<file path="config.mk">
export PLATFORM = ihp-sg13g2
export DESIGN_NAME = fetch_ctrl
export DESIGN_NICKNAME = d
export VERILOG_FILES = /design/src/rtl/fetch_ctrl.sv
export SDC_FILE = /design/constraint.sdc
export NUM_CORES = 1
export LEC_CHECK = 0
export BUFFER_PORTS_ARGS = -buffer_cell sg13g2_buf_2
export CORE_ASPECT_RATIO = 1.2
export CORE_MARGIN = 25
export CORE_UTILIZATION = 50
export DETAILED_ROUTE_END_ITERATION = 8
export PLACE_DENSITY = 0.84
export SLEW_MARGIN = 20
export SYNTH_ARGS = -nofsm -noshare
export SYNTH_HDL_FRONTEND = slang
export SYNTH_SLANG_ARGS = --single-unit
</file>
<file path="constraint.sdc">
create_clock -name clk -period 4.36 [get_ports clk]
set_clock_uncertainty 0.05 [all_clocks]
set_input_delay 1.308 -clock clk [delete_from_list [all_inputs] [get_ports clk]]
set_output_delay 1.308 -clock clk [all_outputs]
set_load 0.02 [all_outputs]
</file>
<file path="src/rtl/fetch_ctrl.sv">
// Instruction fetch sequencer: owns the PC, buffers {pc, instr} in a prefetch FIFO, flushes on redirect.
// Optional build macro FETCH_PERF_CNT_EN adds saturating fetched/flushed performance counters.
module fetch_ctrl #(
    parameter int          DEPTH    = 4,
    parameter logic [31:0] RESET_PC = 32'h0000_0000
) (
    input  logic        clk,
    input  logic        rst_n,
    input  logic        fetch_en,
    output logic [31:0] imem_addr,
    input  logic [31:0] imem_rdata,
    input  logic        imem_ready,
    input  logic        redirect_valid,
    input  logic [31:0] redirect_pc,
    output logic        out_valid,
    input  logic        out_ready,
    output logic [31:0] out_instr,
    output logic [31:0] out_pc,
    output logic        busy
`ifdef FETCH_PERF_CNT_EN
    ,
    output logic [31:0] perf_fetched,
    output logic [31:0] perf_flushed
`endif
);

    localparam int AW = $clog2(DEPTH);
    localparam int CW = $clog2(DEPTH) + 1;
    localparam logic [CW-1:0] DEPTH_C = CW'(DEPTH);
    localparam logic [CW-1:0] CNT_ONE = CW'(1);
    localparam logic [AW-1:0] PTR_ONE = AW'(1);

    logic [31:0]   pc_q, pc_d;
    logic [AW-1:0] rd_ptr_q, rd_ptr_d;
    logic [AW-1:0] wr_ptr_q, wr_ptr_d;
    logic [CW-1:0] count_q, count_d;
    logic [31:0]   instr_q [DEPTH];
    logic [31:0]   pcs_q   [DEPTH];
    logic          push, pop;

    assign imem_addr = pc_q;
    assign out_valid = (count_q != '0);
    assign out_instr = out_valid ? instr_q[rd_ptr_q] : 32'h0;
    assign out_pc    = out_valid ? pcs_q[rd_ptr_q]   : 32'h0;
    assign busy      = out_valid | (fetch_en & ~redirect_valid);

    // Redirect overrides both push and pop; a full FIFO may still push when it pops in the same cycle.
    always_comb begin
        pop      = out_valid & out_ready;
        push     = fetch_en & imem_ready & ~redirect_valid & ((count_q < DEPTH_C) | pop);
        pc_d     = pc_q;
        rd_ptr_d = rd_ptr_q;
        wr_ptr_d = wr_ptr_q;
        count_d  = count_q;
        if (redirect_valid) begin
            pc_d     = redirect_pc & 32'hFFFF_FFFC;
            rd_ptr_d = '0;
            wr_ptr_d = '0;
            count_d  = '0;
        end else begin
            if (push) begin
                pc_d     = pc_q + 32'd4;
                wr_ptr_d = wr_ptr_q + PTR_ONE;
            end
            if (pop) begin
                rd_ptr_d = rd_ptr_q + PTR_ONE;
            end
            if (push && !pop) begin
                count_d = count_q + CNT_ONE;
            end else if (pop && !push) begin
                count_d = count_q - CNT_ONE;
            end
        end
    end

    always_ff @(posedge clk or negedge rst_n) begin
        if (!rst_n) begin
            pc_q     <= RESET_PC;
            rd_ptr_q <= '0;
            wr_ptr_q <= '0;
            count_q  <= '0;
        end else begin
            pc_q     <= pc_d;
            rd_ptr_q <= rd_ptr_d;
            wr_ptr_q <= wr_ptr_d;
            count_q  <= count_d;
        end
    end

    // When full, the write slot equals the head being popped this cycle, so overwriting it is safe.
    always_ff @(posedge clk or negedge rst_n) begin
        if (!rst_n) begin
            for (int i = 0; i < DEPTH; i++) begin
                instr_q[i] <= 32'h0;
                pcs_q[i]   <= 32'h0;
            end
        end else if (push) begin
            instr_q[wr_ptr_q] <= imem_rdata;
            pcs_q[wr_ptr_q]   <= pc_q;
        end
    end

`ifdef FETCH_PERF_CNT_EN
    logic [31:0] perf_fetched_q, perf_flushed_q;
    logic [32:0] flushed_sum;

    assign flushed_sum  = {1'b0, perf_flushed_q} + 33'(count_q);
    assign perf_fetched = perf_fetched_q;
    assign perf_flushed = perf_flushed_q;

    always_ff @(posedge clk or negedge rst_n) begin
        if (!rst_n) begin
            perf_fetched_q <= 32'h0;
            perf_flushed_q <= 32'h0;
        end else begin
            if (push && (perf_fetched_q != 32'hFFFF_FFFF)) begin
                perf_fetched_q <= perf_fetched_q + 32'd1;
            end
            if (redirect_valid) begin
                perf_flushed_q <= flushed_sum[32] ? 32'hFFFF_FFFF : flushed_sum[31:0];
            end
        end
    end
`endif

endmodule

</file>
; After elaboration in Yosys (flattened, before gate mapping)
; Index checks and enable logic that the tools add are counted.
; Widths: inputs -> output; s select.
[totals]
reg_bits = 295
word_cells = 61
input_bits = 70
out_inout_bits = 98
[op_classes]
magnitude_cmp = 4
bitwise_logic = 10
n_addsub = 5
muxes = 21
reduce_logical = 9
[op_table]
columns = op, count
row1 = $mux 32, 9
row2 = $bwmux 128, 2
row3 = $bmux 32 s2, 2
row4 = $demux 32 s2, 1
row5 = $add 32x3->32 const B, 1
row6 = $mux 3, 3
row7 = $mux 2, 4
row8 = $ge 3x3->1 const B, 2
row9 = $not 2->3, 2
row10 = $reduce_bool 3->1, 2
row11 = $and 1x1->1, 5
row12 = $add 2x1->2 const B, 2
row13 = $reduce_bool 2->1, 2
row14 = $add 3x1->3 const B, 1
row15 = $logic_and 1x1->1, 3
row16 = $lt 3x1->1 const B, 1
row17 = $lt 3x3->1 const B, 1
row18 = $sub 3x1->3 const B, 1
row19 = $logic_not 1->1, 2
row20 = $or 1x1->1, 2
row21 = $not 1->1, 1

; Logic depth before layout (Yosys ltp)
; Gate-level depths: netlist of the first run.
[logic_depth]
ltp_word = 9
ltp_mapped = 8
depth_no_buf = 5

; Worst setup path before layout of the first run
; Ideal clock, no wire load.
[synth_path]
path_kind = input to output
startpoint = in redirect_valid
endpoint = out busy
n_path_buf = 3
path_stages = 4
arrival_time_ns = 1.902
required_ns = 3.002
slack_ns = 1.100
cell_sequence = buf_1 -> buf_1 -> buf_1 -> o21ai_1
[synth_via]
elab_chain_cells = 3
[synth_lines]
columns = element, line_no
row1 = start: declaration, 13  ; input logic redirect_valid,
row2 = $not 1->1, 45  ; assign busy = out_valid | (fetch_en & ~redirect_valid);
row3 = $and 1x1->1, 45
row4 = $or 1x1->1, 45
row5 = end: declaration, 19  ; output logic busy
; No other way between the ends.

; Worst setup path after layout of the first run
[layout_path]
startpoint = reg count_q[2]
endpoint = out out_instr[8]
[layout_via]
elab_chain_cells = 2
[layout_lines]
columns = element, line_no
row1 = start: declaration, 36  ; logic [CW-1:0] count_q, count_d;
row2 = start signal: assignment, 86  ; count_q <= count_d;
row3 = $reduce_bool 3->1, 42  ; assign out_valid = (count_q != '0);
row4 = $mux 32, 43  ; assign out_instr = out_valid ? instr_q[rd_ptr_q] : 32'h0;
row5 = end: declaration, 17  ; output logic [31:0] out_instr,
; No other way between the ends.

==> flow_metrics.env, run 1 <==
export IMPL_wirelength_um=44400
export IMPL_seq_area_frac_synth_pct=57.2
export IMPL_dieArea_mm2=0.0735
export IMPL_dp_slack_ps=1080
export IMPL_synthCells=957
export IMPL_die_x_um=252
export IMPL_grt_pass1_wl_um=67300
export IMPL_wl_metal2_um=24500
export IMPL_syn_area_mm2=0.0244
export IMPL_via_count=8043
export IMPL_hold_slack_ps=263
export IMPL_startpoint="count_q[2]$_DFFE_PN0P_"
export IMPL_cts_max_path_buffers=3
export IMPL_antenna_cells=0
export IMPL_syn_avg_cell_area_um2=25.5
export IMPL_drive_gt1_share_pct=18.2
export IMPL_wl_metal4_um=402
export IMPL_finalSetupViolations=0
export IMPL_drv_fanout=0
export IMPL_rsz0062_at_grt="false"
export IMPL_fin_util_pct=58.2
export IMPL_cp_required_ps=3000
export IMPL_critPathMaxFanout=8
export IMPL_drc=0
export IMPL_path_class="flop to primary output"
export IMPL_pwr_share_clk_pct=30.6
export IMPL_vias_per_cell=6.65
export IMPL_ant_nets=0
export IMPL_io_pins=168
export IMPL_yosysTopAreaCellShare_pct=57.2
export IMPL_cts_buffers=45
export IMPL_max_freq_mhz=309
export IMPL_metal3_length_um=19400
export IMPL_dr_pass1_iters=4
export IMPL_grt_max_degree=9
export IMPL_core_area_mm2=0.0479
export IMPL_drtIter0Drc=349
export IMPL_start_util_pct=51.0
export IMPL_clk_pin_slew_ps=20
export IMPL_intPower_w=0.00613
export IMPL_p_switching_w=0.00121
export IMPL_slew_viol_final=0
export IMPL_ys_top_cells_by_count="285 x dfrbpq_1, 249 x mux2_1, 66 x nor2b_1, 63 x mux4_1, 43 x buf_1"
export IMPL_ys_warnings_count=1
export IMPL_hold_violations=0
export IMPL_wl_per_cell_um=36.7
export IMPL_cts_root_buffer="buf_8"
export IMPL_max_cap_viol_count=0
export IMPL_p_per_area_mw_per_mm2=263
export IMPL_status="finished, final reports clean"
export IMPL_grt_total_usage_pct=7.86
export IMPL_io_buffer_count=161
export IMPL_grt_overflow_total=0
export IMPL_post_synth_top_area_cell="dfrbpq_1"
export IMPL_n_tap_cell=0
export IMPL_r2r_start="count_q[2]$_DFFE_PN0P_"
export IMPL_end_kind="primary output"
export IMPL_fp_row_count=63
export IMPL_seq_power_share_pct=58.9
export IMPL_area_growth_syn_to_layout_pct=14.2
export IMPL_first_global_vias=8952
export IMPL_ir_worst_vdd_v=0.00476
export IMPL_dp_hpwl_um=33800
export IMPL_combPwrFrac_pct=10.5
export IMPL_p_leak_nw=1470
export IMPL_post_cts_setup_buffer_count=0
export IMPL_fillCellCount=2244
export IMPL_ctsResizeCount=0
export IMPL_finalWorstSetupSlack_ps=1120
export IMPL_p_sw_share_pct=16.4
export IMPL_synth_seq_cells=285
export IMPL_die_y_um=292
export IMPL_gp_congestion=0.526
export IMPL_clkLatencyLatePin_ps=300
export IMPL_cp_data_arrival_time_ps=1880
export IMPL_fin_nets=1277
export IMPL_antenna_found_initial=0
export IMPL_synth_flop_cell="dfrbpq_1"
export IMPL_tns_ps=0
export IMPL_worst_slew_pin_slew_ps=738
export IMPL_period_needed_ps=3240
export IMPL_slew_headroom_pct=70.6
export IMPL_cts_sinks=285
export IMPL_htreeDepth=3
export IMPL_min_from="instr_q[100]$_DFFE_PN0P_"
export IMPL_ys_top_cells_by_area="dfrbpq_1 57%, mux2_1 19%, mux4_1 9.8%"
export IMPL_synthDistinctLibCells=30
export IMPL_cts_tree="built"
export IMPL_synth_most_common_cell="dfrbpq_1"
export IMPL_hold_path_class="flop to flop"
export IMPL_worst_setup_path_start_kind="flop"
export IMPL_fin_crit_sh_pct=74.3
export IMPL_postCtsHoldBufs=0
state kept, by name (all words and copies together) (netlist names):
signal	count
count_q	3
imem_addr	30
instr_q	128
pcs_q	120
rd_ptr_q	2
wr_ptr_q	2
worst max-delay path, cell delays in order (launching register included):
cell      delay (ps)
dfrbpq_1         230
nor3_1           490
buf_1            310
buf_1            200
buf_1            190
nor2b_1           60
buf_2            100
metrics by stage:
stage,total power (W),instance area (µm²),std cells
finish,0.00734,27900,1210
floorplan,0.00487,24400,960
global route,0.00755,27900,1210
global placement,0.00509,25800,1160
CTS,0.00737,27900,1210
detailed placement,0.00512,25800,1160
kinds of logic after synthesis:
group / after synthesis / synth area share, %
simple gates: 179 / 6.52
other cells: 1 / 0.0297
compound gates: 41 / 1.57
flops: 285 / 57.2
buf+inv: 110 / 4.64
xor+xnor: 29 / 1.72
mux: 312 / 28.3
cell type report:
type	instances	area, µm²	area share [%]
clock buffers	50	2050	7.35
multi-input cells	561	9320	33.4
flip-flops and latches	285	14000	50.0
tie cells	4	29.0	0.104
inverters	8	43.5	0.156
repair buffers	302	2490	8.94
routing by layer:
| layer | part of all wire (%) | GRT usage (%) | up-vias |
|---|---|---|---|
| Metal4 | 0.91 | 0 | 0 |
| Metal1 | - | - | 4200 |
| Metal3 | 44 | 12.3 | 81 |
| Metal2 | 55 | 19.9 | 3762 |
| Metal5 | 0 | 0 | - |
final timing paths:
path | end | cells after the start | slack (ps)
max in group asynchronous | pcs_q[72]$_DFFE_PN0P_ | 5 | 1980
hold / removal | instr_q[100]$_DFFE_PN0P_ | 1 | 260
setup reg to reg | instr_q[57]$_DFFE_PN0P_ | 6 | 2360
hold reg to reg | instr_q[100]$_DFFE_PN0P_ | 1 | 260
setup / recovery | out_instr[8] | 6 | 1120
min in group asynchronous | pcs_q[116]$_DFFE_PN0P_ | 1 | 1210
placed cells by master (no fill, tap or decap), types with 17 or more instances in the layout:
cell      count
o21ai_1      32
nand2_1      42
dfrbpq_1    285
nor2b_1      66
buf_2       167
xor2_1       24
nand3_1      17
buf_1       135
mux2_1      249
buf_16       40
mux4_1       63
power by group through the flow:
stage	logic [W]	registers (W)	clock network, W
final	0.000773	0.00432	0.00225
after global routing	0.000832	0.00436	0.00236
after CTS	0.000781	0.00432	0.00227
after detailed placement	0.000772	0.00435	0
after global placement	0.000757	0.00433	0
after floorplan	0.000590	0.00428	0
Power figures use the tool's default switching activity.
==> run 2, diff against run 1 <==
- PLACE_DENSITY: 0.84 -> 0.87
- clock period: 4.36 -> 2.65 ns (I/O delays scaled with it)
==> run 2 against run 1 <==
Final area up 0.68%. Sequential power up 65%. Sequential share of layout area down 0.34 points. Largest power group unchanged.
==> flow_metrics.env, run 2 (synthesis gave the netlist of run 1 again) <==
export IMPL_clkLatencyLatePin_ps=300
export IMPL_wirelength_um=46300
export IMPL_vias_per_cell=6.81
export IMPL_cts_tree="built"
export IMPL_critPathMaxFanout=8
export IMPL_htreeDepth=3
export IMPL_cp_required_ps=1810
export IMPL_grt_total_usage_pct=8.17
export IMPL_finalSetupViolations=0
export IMPL_design_area_mm2=0.0281
export IMPL_grt_pass1_wl_um=69400
export IMPL_cts_max_path_buffers=3
export IMPL_start_util_pct=51.0
export IMPL_dieArea_mm2=0.0735
export IMPL_io_buffer_count=161
export IMPL_core_area_mm2=0.0479
export IMPL_total_power_w=0.0121
export IMPL_max_cap_viol_count=0
export IMPL_tns_ps=0
export IMPL_wl_per_cell_um=37.7
export IMPL_hold_path_class="flop to flop"
export IMPL_fp_row_count=63
export IMPL_ant_nets=0
export IMPL_fin_util_pct=58.6
export IMPL_ctsResizeCount=0
export IMPL_path_class="flop to primary output"
export IMPL_first_global_vias=9008
export IMPL_postCtsHoldBufs=0
export IMPL_hold_slack_ps=264
export IMPL_multiInputGateArea_mm2=0.00932
export IMPL_cts_buffers=45
export IMPL_fin_crit_sh_pct=90.4
export IMPL_antenna_cells=0
export IMPL_slew_viol_final=0
export IMPL_die_x_um=252
export IMPL_worst_slew_pin_slew_ps=434
export IMPL_area_growth_syn_to_layout_pct=15.0
export IMPL_drv_fanout=0
export IMPL_seqCellArea_mm2=0.0140
export IMPL_cp_data_arrival_time_ps=1550
export IMPL_cts_sinks=285
export IMPL_p_per_area_mw_per_mm2=431
export IMPL_cts_root_buffer="buf_8"
export IMPL_end_kind="primary output"
export IMPL_dp_hpwl_um=35000
export IMPL_post_cts_setup_buffer_count=0
export IMPL_placed_cell_area_mm2=0.0260
export IMPL_drtIter0Drc=488
export IMPL_die_y_um=292
export IMPL_grt_overflow_total=0
export IMPL_gp_congestion=0.526
export IMPL_hold_violations=0
export IMPL_largest_register="instr_q"
export IMPL_io_pins=168
export IMPL_period_needed_ps=2400
export IMPL_status="finished, final reports clean"
export IMPL_p_leak_nw=1470
export IMPL_clk_pin_slew_ps=30
export IMPL_antenna_found_initial=0
export IMPL_layout_common_cells="285 x dfrbpq_1, 249 x mux2_1, 177 x buf_2, 138 x buf_1, 66 x nor2b_1"
export IMPL_max_freq_mhz=417
export IMPL_rsz0062_at_grt="false"
export IMPL_layout_commonest_cell="dfrbpq_1"
export IMPL_dr_pass1_iters=4
export IMPL_largest_reg_flops=128
export IMPL_fillCellCount=2201
export IMPL_via_count=8350
export IMPL_n_tap_cell=0
export IMPL_ir_worst_vdd_v=0.0109
export IMPL_drive_gt1_share_pct=19.1
export IMPL_grt_max_degree=9
export IMPL_fin_nets=1294
export IMPL_worst_setup_path_start_kind="flop"
export IMPL_drc=0
export IMPL_slew_headroom_pct=82.7
## run 2: worst max-delay path: stages, from the launching register on
cell and delay [ps]:
dfrbpq_1 330, buf_8 170, buf_1 210, mux4_1 340
nor2b_1 100, buf_2 100
## run 2: power by group
part / switching [W] / total, W / internal, W
combinational: 0.000479 / 0.00130 / 0.000821
clock: 0.00125 / 0.00371 / 0.00246
sequential: 0.000292 / 0.00711 / 0.00682
total: 0.00202 / 0.0121 / 0.0101
## run 2: stage by stage
step                setup slack (ps)  instances
floorplan                        416        960
global placement                 239       1177
detailed placement               213       1177
CTS                              151       1227
global route                     105       1227
finish                           253       1227
## run 2: cell type report
| class | instances | share of cell area (%) |
|---|---|---|
| sequential | 285 | 49.7 |
| inverter | 8 | 0.155 |
| tie | 4 | 0.103 |
| timing repair buffer | 319 | 9.55 |
| clock buffer | 50 | 7.30 |
| multi-input combinational | 561 | 33.2 |
## run 2: final timing paths
path | startpoint | end | slack [ps] | depth (start not counted)
hold / removal | instr_q[70]$_DFFE_PN0P_ | instr_q[70]$_DFFE_PN0P_ | 260 | 1
setup reg to reg | imem_addr[7]$_DFFE_PN0P_ | imem_addr[21]$_DFFE_PN0P_ | 830 | 6
max in group asynchronous | rst_n | instr_q[73]$_DFFE_PN0P_ | 1160 | 4
setup / recovery | rd_ptr_q[0]$_DFFE_PN0P_ | out_pc[27] | 250 | 5
min in group asynchronous | rst_n | instr_q[70]$_DFFE_PN0P_ | 830 | 2
hold reg to reg | instr_q[70]$_DFFE_PN0P_ | instr_q[70]$_DFFE_PN0P_ | 260 | 1
## run 2: routing by layer
| metal | up-vias | wire [µm] | global-route usage [%] |
|---|---|---|---|
| Metal4 | 2 | 1050 | 0.163 |
| Metal1 | 4241 | - | - |
| Metal2 | 3981 | 25300 | 20.6 |
| Metal3 | 126 | 20000 | 12.7 |
| Metal5 | - | 14 | 0 |
==> run 3, diff against run 2 <==
- CTS_BUF_LIST: default -> sg13g2_buf_4
==> run 3 against run 2 <==
Global-route usage is 0.073 points lower. Total power is 15% lower. Non-clock buffer count stayed put. Combinational power hardly changed. Via count is 0.23% lower. Critical path depth is 1 higher. Final cell count is 2.9% higher. Sequential share of layout area is 1.9 points higher. Clock-buffer cell count is 7 higher. First-iteration DRC count is 15% lower. Register-to-register slack hardly changed. Largest power group unchanged. Highest routed layer is now Metal4.
==> flow_metrics.env, run 3 (synthesis gave the netlist of run 1 again) <==
export IMPL_ant_nets=0
export IMPL_hold_violations=0
export IMPL_grt_pass1_wl_um=69100
export IMPL_drc=0
export IMPL_ir_worst_vdd_v=0.00539
export IMPL_p_sw_share_pct=17.6
export IMPL_seq_power_share_pct=69.0
export IMPL_end_kind="primary output"
export IMPL_via_count=8331
export IMPL_dp_hpwl_um=35000
export IMPL_cp_data_arrival_time_ps=1610
export IMPL_grt_total_usage_pct=8.10
export IMPL_htreeDepth=3
export IMPL_gp_congestion=0.526
export IMPL_antenna_cells=0
export IMPL_fp_row_count=63
export IMPL_grt_max_degree=9
export IMPL_cts_tree="built"
export IMPL_n_tap_cell=0
export IMPL_clkLatencyLatePin_ps=380
export IMPL_largest_register="instr_q"
export IMPL_cts_root_buffer="buf_4"
export IMPL_finalSetupViolations=0
export IMPL_dieArea_mm2=0.0735
export IMPL_start_util_pct=51.0
export IMPL_fin_crit_sh_pct=92.8
export IMPL_layout_common_cells="284 x dfrbpq_1, 249 x mux2_1, 177 x buf_2, 138 x buf_1, 66 x nor2b_1"
export IMPL_max_cap_viol_count=0
export IMPL_antenna_found_initial=0
export IMPL_slew_headroom_pct=82.4
export IMPL_cp_required_ps=1810
export IMPL_cts_buffers=55
export IMPL_post_cts_setup_buffer_count=0
export IMPL_ctsResizeCount=0
export IMPL_layout_commonest_cell="dfrbpq_1"
export IMPL_worst_setup_path_start_kind="flop"
export IMPL_tns_ps=0
export IMPL_pwr_share_clk_pct=18.3
export IMPL_slew_viol_final=0
export IMPL_die_x_um=252
export IMPL_vias_per_cell=6.60
export IMPL_io_buffer_count=161
export IMPL_cts_sinks=285
export IMPL_crit_slowest_cell="dfrbpq_1"
export IMPL_dr_pass1_iters=5
export IMPL_hold_path_class="flop to flop"
export IMPL_largest_reg_flops=128
export IMPL_fin_nets=1304
export IMPL_grt_overflow_total=0
export IMPL_combPwrFrac_pct=12.7
export IMPL_wirelength_um=45800
export IMPL_wl_per_cell_um=36.3
export IMPL_clk_pin_slew_ps=50
export IMPL_p_per_area_mw_per_mm2=379
export IMPL_p_leak_nw=1490
export IMPL_worst_slew_pin_slew_ps=442
export IMPL_intPower_w=0.00844
export IMPL_slowest_delay_ps=250
export IMPL_status="finished, final reports clean"
export IMPL_core_area_mm2=0.0479
export IMPL_max_freq_mhz=407
export IMPL_drv_fanout=0
export IMPL_postCtsHoldBufs=0
export IMPL_hold_slack_ps=269
export IMPL_die_y_um=292
export IMPL_drive_gt1_share_pct=20.0
export IMPL_path_class="flop to primary output"
export IMPL_io_pins=168
export IMPL_area_growth_syn_to_layout_pct=10.8
export IMPL_cts_max_path_buffers=3
export IMPL_crit_path_cell_trace="nor3_1 > buf_2 > buf_1 > buf_1 > nor2b_1 > buf_2"
export IMPL_rsz0062_at_grt="false"
export IMPL_p_switching_w=0.00181
export IMPL_drtIter0Drc=416
export IMPL_first_global_vias=9093
export IMPL_period_needed_ps=2460
export IMPL_critPathMaxFanout=8
-- run 3: cell types whose count changed in the layout (fill, tap and decap cells not counted) --
cell,delta
inv_2,+6
dfrbpq_1,-1
inv_4,+4
inv_1,+18
buf_8,-10
dfrbpq_2,+1
buf_16,-40
buf_4,+57
-- run 3: area by class of cell --
class / instances / area, µm²
Fill cell: 2326 / 20800
Sequential cell: 285 / 14000
Multi-Input combinational cell: 561 / 9320
Timing Repair Buffer: 319 / 2680
Clock buffer: 57 / 827
Clock inverter: 28 / 185
Inverter: 8 / 43.5
Tie cell: 4 / 29.0
-- run 3: power groups by stage --
| stage | combinational [W] | sequential (W) | clock [W] |
|---|---|---|---|
| 3_5_place_dp | 0.00130 | 0.00715 | 0 |
| 4_1_cts | 0.00131 | 0.00707 | 0.00188 |
| 2_1_floorplan | 0.000971 | 0.00705 | 0 |
| 3_3_place_gp | 0.00127 | 0.00712 | 0 |
| 6_report | 0.00130 | 0.00707 | 0.00188 |
| 5_1_grt | 0.00140 | 0.00712 | 0.00206 |
-- run 3: critical path: cells and delay by family, from the launching register on --
| family | cells | cell delay (ps) |
|---|---|---|
| buffers and inverters | 4 | 730 |
| and+or+nand+nor | 2 | 240 |
| DFF | 1 | 250 |
-- run 3: per-layer routing --
layer | GRT usage [%] | wire length, µm
Metal3 | 12.8 | 19900
Metal5 | 0 | 0
Metal2 | 20.2 | 25000
Metal4 | 0.134 | 887
-- run 3: worst paths after layout --
kind,slack (ps),cells past startpoint,start,end
max,190,6,count_q[2]$_DFFE_PN0P_,out_pc[19]
min,270,1,instr_q[70]$_DFFE_PN0P_,instr_q[70]$_DFFE_PN0P_
max reg2reg,840,6,imem_addr[7]$_DFFE_PN0P_,imem_addr[21]$_DFFE_PN0P_
min reg2reg,270,1,instr_q[70]$_DFFE_PN0P_,instr_q[70]$_DFFE_PN0P_
max in group asynchronous,1250,4,rst_n,instr_q[41]$_DFFE_PN0P_
min in group asynchronous,750,2,rst_n,instr_q[70]$_DFFE_PN0P_
-- run 3: through the flow --
stage               util (%)  setup WS [ps]  std cells  area (µm²)  total power [W]
floorplan                  -            416        960       24400          0.00802
global placement        54.4            239       1177       26000          0.00839
detailed placement      54.4            213       1177       26000          0.00845
CTS                     56.5           61.7       1262       27000           0.0103
global route            56.5           8.91       1262       27000           0.0106
finish                  56.5            192       1262       27000           0.0103
